### src/rtl/im_loader_pkg.sv
// Shared definitions for the instruction-memory loader: default widths that
// match the core's PC and instruction widths, and the loader state encoding.
package im_loader_pkg;

  localparam int LOADER_ADDR_W = 4;
  localparam int LOADER_DATA_W = 8;

  typedef enum logic [2:0] {
    HDR     = 3'd0,
    PAYLOAD = 3'd1,
    CHK     = 3'd2,
    FILL    = 3'd3,
    RUN     = 3'd4,
    ERR     = 3'd5
  } loader_state_e;

endpackage

### src/rtl/im_loader.sv
// Instruction-memory loader: takes a framed byte stream (length, payload,
// XOR checksum), writes the payload from address 0, zero-fills the rest of
// the memory and only then releases the core through core_start.
module im_loader
  import im_loader_pkg::*;
#(
  parameter int ADDR_W = LOADER_ADDR_W,
  parameter int DATA_W = LOADER_DATA_W,
  parameter int DEPTH  = 1 << ADDR_W
) (
  input  logic              clk,
  input  logic              rst_n,
  input  logic [DATA_W-1:0] in_data,
  input  logic              in_valid,
  output logic              in_ready,
  input  logic              reload,
  output logic              im_we,
  output logic [ADDR_W-1:0] im_addr,
  output logic [DATA_W-1:0] im_wdata,
  output logic              core_start,
  output logic              busy,
  output logic              error
);

  // One extra bit so a full-depth length never wraps back to zero.
  localparam int CNT_W = ADDR_W + 1;

  loader_state_e     state_q, state_d;
  logic [CNT_W-1:0]  cnt_q, cnt_d;
  logic [DATA_W-1:0] len_q, len_d;
  logic [DATA_W-1:0] cksum_q, cksum_d;
  logic              im_we_q, im_we_d;
  logic [ADDR_W-1:0] im_addr_q, im_addr_d;
  logic [DATA_W-1:0] im_wdata_q, im_wdata_d;
  logic              core_start_q, core_start_d;

  logic accept;
  logic hdr_len_ok;
  logic last_payload;
  logic need_fill;
  logic fill_done;

  assign in_ready = rst_n & ~reload &
                    ((state_q == HDR) | (state_q == PAYLOAD) | (state_q == CHK));
  assign accept   = in_valid & in_ready;

  assign hdr_len_ok   = (int'(in_data) >= 1) && (int'(in_data) <= DEPTH);
  assign last_payload = (int'(cnt_q) == int'(len_q) - 1);
  assign need_fill    = (int'(len_q) < DEPTH);
  assign fill_done    = (int'(cnt_q) == DEPTH - 1);

  // Next-state, counter, checksum and write-port decisions for the frame FSM.
  always_comb begin
    state_d      = state_q;
    cnt_d        = cnt_q;
    len_d        = len_q;
    cksum_d      = cksum_q;
    im_we_d      = 1'b0;
    im_addr_d    = im_addr_q;
    im_wdata_d   = im_wdata_q;
    core_start_d = (state_q == RUN) && !reload;

    if (reload) begin
      state_d = HDR;
      cnt_d   = '0;
      cksum_d = '0;
    end else begin
      unique case (state_q)
        HDR: begin
          if (accept) begin
            len_d   = in_data;
            cksum_d = in_data;
            cnt_d   = '0;
            state_d = hdr_len_ok ? PAYLOAD : ERR;
          end
        end
        PAYLOAD: begin
          if (accept) begin
            im_we_d    = 1'b1;
            im_addr_d  = cnt_q[ADDR_W-1:0];
            im_wdata_d = in_data;
            cksum_d    = cksum_q ^ in_data;
            if (last_payload) begin
              state_d = CHK;
            end else begin
              cnt_d = cnt_q + 1'b1;
            end
          end
        end
        CHK: begin
          if (accept) begin
            if (in_data != cksum_q) begin
              state_d = ERR;
            end else if (need_fill) begin
              state_d = FILL;
              cnt_d   = CNT_W'(len_q);
            end else begin
              state_d = RUN;
            end
          end
        end
        FILL: begin
          im_we_d    = 1'b1;
          im_addr_d  = cnt_q[ADDR_W-1:0];
          im_wdata_d = '0;
          cnt_d      = cnt_q + 1'b1;
          if (fill_done) begin
            state_d = RUN;
          end
        end
        RUN: begin
        end
        ERR: begin
        end
        default: begin
          state_d = HDR;
        end
      endcase
    end
  end

  // State and registered write port, cleared by the synchronous reset.
  always_ff @(posedge clk) begin
    if (!rst_n) begin
      state_q      <= HDR;
      cnt_q        <= '0;
      len_q        <= '0;
      cksum_q      <= '0;
      im_we_q      <= 1'b0;
      im_addr_q    <= '0;
      im_wdata_q   <= '0;
      core_start_q <= 1'b0;
    end else begin
      state_q      <= state_d;
      cnt_q        <= cnt_d;
      len_q        <= len_d;
      cksum_q      <= cksum_d;
      im_we_q      <= im_we_d;
      im_addr_q    <= im_addr_d;
      im_wdata_q   <= im_wdata_d;
      core_start_q <= core_start_d;
    end
  end

  assign im_we      = im_we_q;
  assign im_addr    = im_addr_q;
  assign im_wdata   = im_wdata_q;
  assign core_start = core_start_q;
  assign busy       = (state_q == PAYLOAD) || (state_q == CHK) || (state_q == FILL);
  assign error      = (state_q == ERR);

endmodule

### config.mk
export PLATFORM = asap7
export DESIGN_NAME = im_loader
export DESIGN_NICKNAME = d
export VERILOG_FILES = /design/src/rtl/im_loader_pkg.sv /design/src/rtl/im_loader.sv
export SDC_FILE = /design/constraint.sdc
export NUM_CORES = 1
export LEC_CHECK = 0
export BUFFER_PORTS_ARGS = -buffer_cell BUFx4_ASAP7_75t_R
export CORE_MARGIN = 1
export CORE_UTILIZATION = 60
export CORNER = TC
export DETAILED_ROUTE_END_ITERATION = 8
export PLACE_DENSITY = 0.91
export SYNTH_ARGS = -nofsm -noshare
export SYNTH_HDL_FRONTEND = slang
export SYNTH_SLANG_ARGS = --single-unit
export TNS_END_PERCENT = 20
### constraint.sdc
# times in ps, capacitances in fF
create_clock -name clk -period 560 [get_ports clk]
set_input_delay 28 -clock clk [delete_from_list [all_inputs] [get_ports clk]]
set_output_delay 28 -clock clk [all_outputs]
set_load 3 [all_outputs]
Word level (Yosys, flattened, before mapping)
Index checks and enable logic that the tools add are counted.
Word-level totals
  word-level logic and storage cells: 78
  output and inout port bits: 17
  register bits after elaboration: 38
Cells by class
  muxes and demuxes: 24
  bitwise gates (word level): 9
  reduce and logical (&&, ||, !) cells: 16
  equality and inequality tests: 16
  magnitude comparators: 3
  $add $sub $neg: 2
Operator list (count)
  $pmux W8 S2: 2
  $mux W5: 6
  $mux W3: 8
  $pmux W5 S4: 1
  $mux W8: 2
  $ne A2 B2 Y1 const B: 8
  $pmux W3 S5: 1
  $eq A6 B9 Y1: 1
  $reduce_and A3 Y1: 3
  $sub A8 B1 Y9 const B: 1
  $ge A8 B1 Y1 const B: 1
  $le A8 B5 Y1 const B: 1
  $lt A8 B5 Y1 const B: 1
  $ne A8 B8 Y1: 1
  $pmux W4 S2: 1
  $xor A8 B8 Y8: 1
  $reduce_and A7 Y1: 1
  $eq A3 B2 Y1 const B: 2
  $eq A3 B3 Y1 const B: 2
  $reduce_and A6 Y1: 1
  $add A5 B1 Y5 const B: 1
  $eq A5 B5 Y1 const B: 1
  $mux W4: 1
  $reduce_bool A2 Y1: 2
  other kinds (12): 20

Logic depth before layout (Yosys ltp)
  depth after elaboration: 7
  depth in mapped cells: 8

Worst setup path after synthesis
OpenSTA, ideal clock, no wires.
  path kind: reg2reg
  from: register state_q[0]
  to: register im_wdata_q[4], in the netlist im_wdata[4]
  path buffers: 3
  setup slack: 276.4 ps
  arrival: 265.7 ps
  required time: 542.1 ps
  stages on the path, launching flop included: 9
  setup time: 17.9 ps
  path through: DFFHQNx1 BUFx6f OA21x2 AND4x1 OA211x2 BUFx2 BUFx3 AND3x1 OA21x2
On the way
  word-level cells in the longest chain between the ends: 7
  elaborated cells between the ends (all ways): 12
  classes of those cells: eq/ne: 4; mux: 1; bitwise: 4; reduce/logical: 3
Ends and longest elaborated chain
  start: declaration: line im_loader.sv:28  | loader_state_e state_q, state_d;
  start signal: assignment: line im_loader.sv:134  | state_q <= state_d;
  $eq A3 B1 Y1 or $logic_not A3 Y1 (tied branches): line im_loader.sv:44, im_loader.sv:68
  $or A1 B1 Y1 (2 in series): line im_loader.sv:44  | ((state_q == HDR) | (state_q == PAYLOAD) | (state_q == CHK));
  $and A1 B1 Y1: line im_loader.sv:43  | assign in_ready = rst_n & ~reload &
  $and A1 B1 Y1: line im_loader.sv:45  | assign accept = in_valid & in_ready;
  $ne A2 B2 Y1 (no line)
  $reduce_and A3 Y1 (no line)
  end signal: assignment: line im_loader.sv:140  | im_wdata_q <= im_wdata_d;
  end: declaration: line im_loader.sv:34  | logic [DATA_W-1:0] im_wdata_q, im_wdata_d;
Several ways; a longest one is shown, not always the timed one.
A chain may end at the register's enable or synchronous reset.

Worst setup path in the final report
  from: register state_q[2]
  to: register im_wdata_q[6], in the netlist im_wdata[6]
The elaborated chain is that of the path after synthesis.

==> flow_metrics.env <==
export IMPL_design_power_total_mw=0.1563
export IMPL_timing_final_crit_share_pct=63.84
export IMPL_dominant_combinational_cell_family_by_area_after_synthesis="compound AO/OA/AOI/OAI gates"
export IMPL_timing_final_setup_violations=0
export IMPL_final_critical_delay_including_setup_and_external_delays_ps=357.5
export IMPL_synth_area_um2=33.72
export IMPL_dieHeight_um=9.497
export IMPL_rsz0062_at_grt="false"
export IMPL_grt_start_max_net_pins=26
export IMPL_path_class="register to register"
export IMPL_cts_sinks=38
export IMPL_detail_route_wirelength_m2_um=228
export IMPL_io_buffer_count=28
export IMPL_clkLatencyLatePin_ps=56
export IMPL_ys_seq_elements=38
export IMPL_critical_path_endpoint_type="register"
export IMPL_post_synth_top_count_cell="INVx1_ASAP7_75t_R"
export IMPL_number_of_gates_resized_after_cts=0
export IMPL_route_detailed_drc=0
export IMPL_top_post_synthesis_cells_by_count="INVx1_ASAP7_75t_R (46), DFFHQNx1_ASAP7_75t_R (38), OA211x2_ASAP7_75t_R (26), OA21x2_ASAP7_75t_R (22), OR3x1_ASAP7_75t_R (21)"
export IMPL_preCtsSetupSlack_ps=212.2
export IMPL_timing_critical_path_cells="OA21x2 > AND4x1 > OA211x2 > AND3x1 > OA21x2"
export IMPL_setup_ws_post_layout_ps=202.5
export IMPL_yosys_warning_total=1
export IMPL_die_w_um=9.497
export IMPL_critPathBufInv=0
export IMPL_cpMaxStageDelayCell="DFFHQNx1_ASAP7_75t_R"
export IMPL_cp_max_fo=25
export IMPL_drv_slew=0
export IMPL_max_slew_margin_vs_limit_pct=64.41
export IMPL_dr_pass1_iters=3
export IMPL_fmax_mhz=2797
export IMPL_crit_arrival_ps=403
export IMPL_tritoncts="built"
export IMPL_rows=27
export IMPL_cts_hold_buffers_added=0
export IMPL_min_delay_path_class="primary input to register"
export IMPL_crit_path_start_kind="register"
export IMPL_synth_xor_xnor_area_share_pct=8.128
export IMPL_netlist_top_cell_by_area="DFFHQNx1_ASAP7_75t_R"
export IMPL_synth_flop_cell="DFFHQNx1_ASAP7_75t_R"
export IMPL_clock_tree_root_cell="BUFx2_ASAP7_75t_R"
export IMPL_postSynth_asyncResetShare_pct=0
export IMPL_synth_sequential_area_ratio_pct=32.86
export IMPL_cts_setup_buffers=0
export IMPL_post_detailed_routing_wire_length_um=617
export IMPL_power_static_leakage_nw=37.09
export IMPL_synth_area_per_cell_um2=0.1217
export IMPL_run_status="finished, final reports clean"
export IMPL_initialDrtViolationCount=64
export IMPL_crit_path_frequent_cell="OA21x2_ASAP7_75t_R"
export IMPL_critical_path_top_delay_family="compound AO/OA/AOI/OAI gates"
export IMPL_detail_route_antenna_nets=0
export IMPL_post_synth_fa_ha_maj_area_fraction_pct=0
export IMPL_layout_filler_cells=304
export IMPL_post_drt_wl_per_cell_um=1.738
export IMPL_final_layout_size_suffix_gt1_share_pct=39.20
export IMPL_synth_area_leaders="DFFHQNx1_ASAP7_75t_R (33%), OA211x2_ASAP7_75t_R (9.0%), OA21x2_ASAP7_75t_R (6.7%)"
export IMPL_first_global_vias=2310
export IMPL_worst_ir_drop_vdd_mv=1.109
export IMPL_dieArea_um2=90.19
export IMPL_timing_hold_violations_final=0
export IMPL_max_cap_viol_count=0
export IMPL_post_dp_hpwl_um=453.5
export IMPL_clock_skew_final_ps=4.847
export IMPL_design_core_area_um2=54.33
export IMPL_clock_tree_buffer_depth=2
export IMPL_power_per_cell_area_nw_per_um2=4165
export IMPL_setup_tns_ps=0
export IMPL_antennaDiodeCount=0
export IMPL_transition_time_at_the_pin_with_the_least_slew_margin_ps=113.9
export IMPL_worst_endpoint_required_ps=605
export IMPL_post_synth_inst_count=277
export IMPL_ys_types=31
export IMPL_synth_simple_gate_area_share_pct=24.25
export IMPL_via_per_inst=7.020
export IMPL_synthDominantCellAreaShare_pct=32.86
export IMPL_pin_count=29
export IMPL_first_pass_grt_wire_length_um=1023
export IMPL_finish_utilization_pct=69.06
export IMPL_effective_utilization_at_floorplan_pct=62.08
export IMPL_synth_fp_nets=289
export IMPL_track_usage_pct=8.855
export IMPL_place_gp_congestion=0.4959
export IMPL_layout_area_overhead_vs_synth_pct=11.24
export IMPL_h_tree_depth=2
export IMPL_grt_remaining_overflow=0
export IMPL_crit_path_max_incr_delay_ps=94
export IMPL_m4_wirelength_um=62
export IMPL_synth_compound_area_share_pct=24.73
export IMPL_detailroute_wirelength_m3_um=307
export IMPL_finalNetCount=312
export IMPL_cts_inserted_buffers=5
export IMPL_route_vias_total=2492
export IMPL_clkTransAtPathRegs_ps=40
cell families after synthesis:
kind of cell,count (synthesis)
buffers and inverters,60
XOR/XNOR,17
AO/OA/AOI/OAI,76
flip-flops,38
AND/OR/NAND/NOR,86
cells in the final DEF (no fill, tap or decap):
cell	Yosys	routed
XOR2x2_ASAP7_75t_R	13	13
BUFx2_ASAP7_75t_R	6	5
INVx2_ASAP7_75t_R	2	2
AND4x1_ASAP7_75t_R	5	5
NAND2x1_ASAP7_75t_R	12	12
AND3x1_ASAP7_75t_R	20	20
DFFHQNx1_ASAP7_75t_R	38	38
INVx1_ASAP7_75t_R	46	46
AO211x2_ASAP7_75t_R	1	1
OAI21x1_ASAP7_75t_R	1	1
AO21x1_ASAP7_75t_R	15	15
NOR3x1_ASAP7_75t_R	2	2
AOI221x1_ASAP7_75t_R	1	1
AND5x2_ASAP7_75t_R	1	1
OA22x2_ASAP7_75t_R	1	1
XOR2x1_ASAP7_75t_R	1	1
AND3x2_ASAP7_75t_R	1	1
AND4x2_ASAP7_75t_R	3	3
AOI21x1_ASAP7_75t_R	3	3
INVx3_ASAP7_75t_R	0	2
OR2x2_ASAP7_75t_R	3	3
INVx5_ASAP7_75t_R	0	1
OA21x2_ASAP7_75t_R	22	22
AND2x2_ASAP7_75t_R	5	5
AO32x1_ASAP7_75t_R	6	6
XNOR2x2_ASAP7_75t_R	3	3
OR4x1_ASAP7_75t_R	1	1
OR3x1_ASAP7_75t_R	21	21
NOR2x1_ASAP7_75t_R	11	11
BUFx4_ASAP7_75t_R	0	28
AND3x4_ASAP7_75t_R	1	1
OA211x2_ASAP7_75t_R	26	26
metal layers:
layer  track usage [%]  part of all wire, %
M2               19.43                   37
M3               17.63                   50
M4               3.124                   10
M5               2.783                  2.9
M6                   0                    0
M7                   0                    0
report_power, final:
group	switching, mW	internal, mW	leakage (nW)
sequential	0.00282	0.0822	8.36
combinational	0.0138	0.0152	28.1
clock	0.0305	0.0118	0.622
cell type report:
type	count	area (µm²)	area share [%]
Clock buffer	5	0.3645	0.9716
Clock inverter	3	0.2479	0.6607
Inverter	48	2.129	5.674
Multi-Input combinational cell	179	19.26	51.34
Sequential cell	38	11.08	29.54
Tap cell	54	1.575	4.197
Timing Repair Buffer	28	2.858	7.618
through the flow:
| stage | cells | area, µm² | hold slack [ps] |
|---|---|---|---|
| after floorplan | 277 | 33.72 | 47.40 |
| after global placement | 347 | 36.90 | 75.60 |
| after detailed placement | 347 | 36.90 | 75.55 |
| after CTS | 355 | 37.51 | 9.000 |
| after global routing | 355 | 37.51 | 6.025 |
| final | 355 | 37.51 | 9.858 |
path summary, 6_finish.rpt:
kind	startpoint	to	slack (ps)	depth (start not counted)
setup / recovery	state_q[2]	im_wdata[6]	203	5
hold / removal	in_data[5]	len_q[5]	10	2
setup reg to reg	state_q[2]	im_wdata[6]	203	5
hold reg to reg	im_addr[0]	im_addr[0]	74	2
sequential cells by signal (all words and copies together) (netlist names):
name and flops:
state_q 3, cksum_q 8, core_start 1, im_we 1, im_addr 4, len_q 8, im_wdata 8, cnt_q 5
worst register-to-register path, stage by stage, from the launching register on:
cell and delay, ps:
DFFHQNx1_ASAP7_75t_R 94, OA21x2_ASAP7_75t_R 40, AND4x1_ASAP7_75t_R 63, OA211x2_ASAP7_75t_R 85, AND3x1_ASAP7_75t_R 44, OA21x2_ASAP7_75t_R 22
Note: power is estimated with default switching activity, not from simulation.
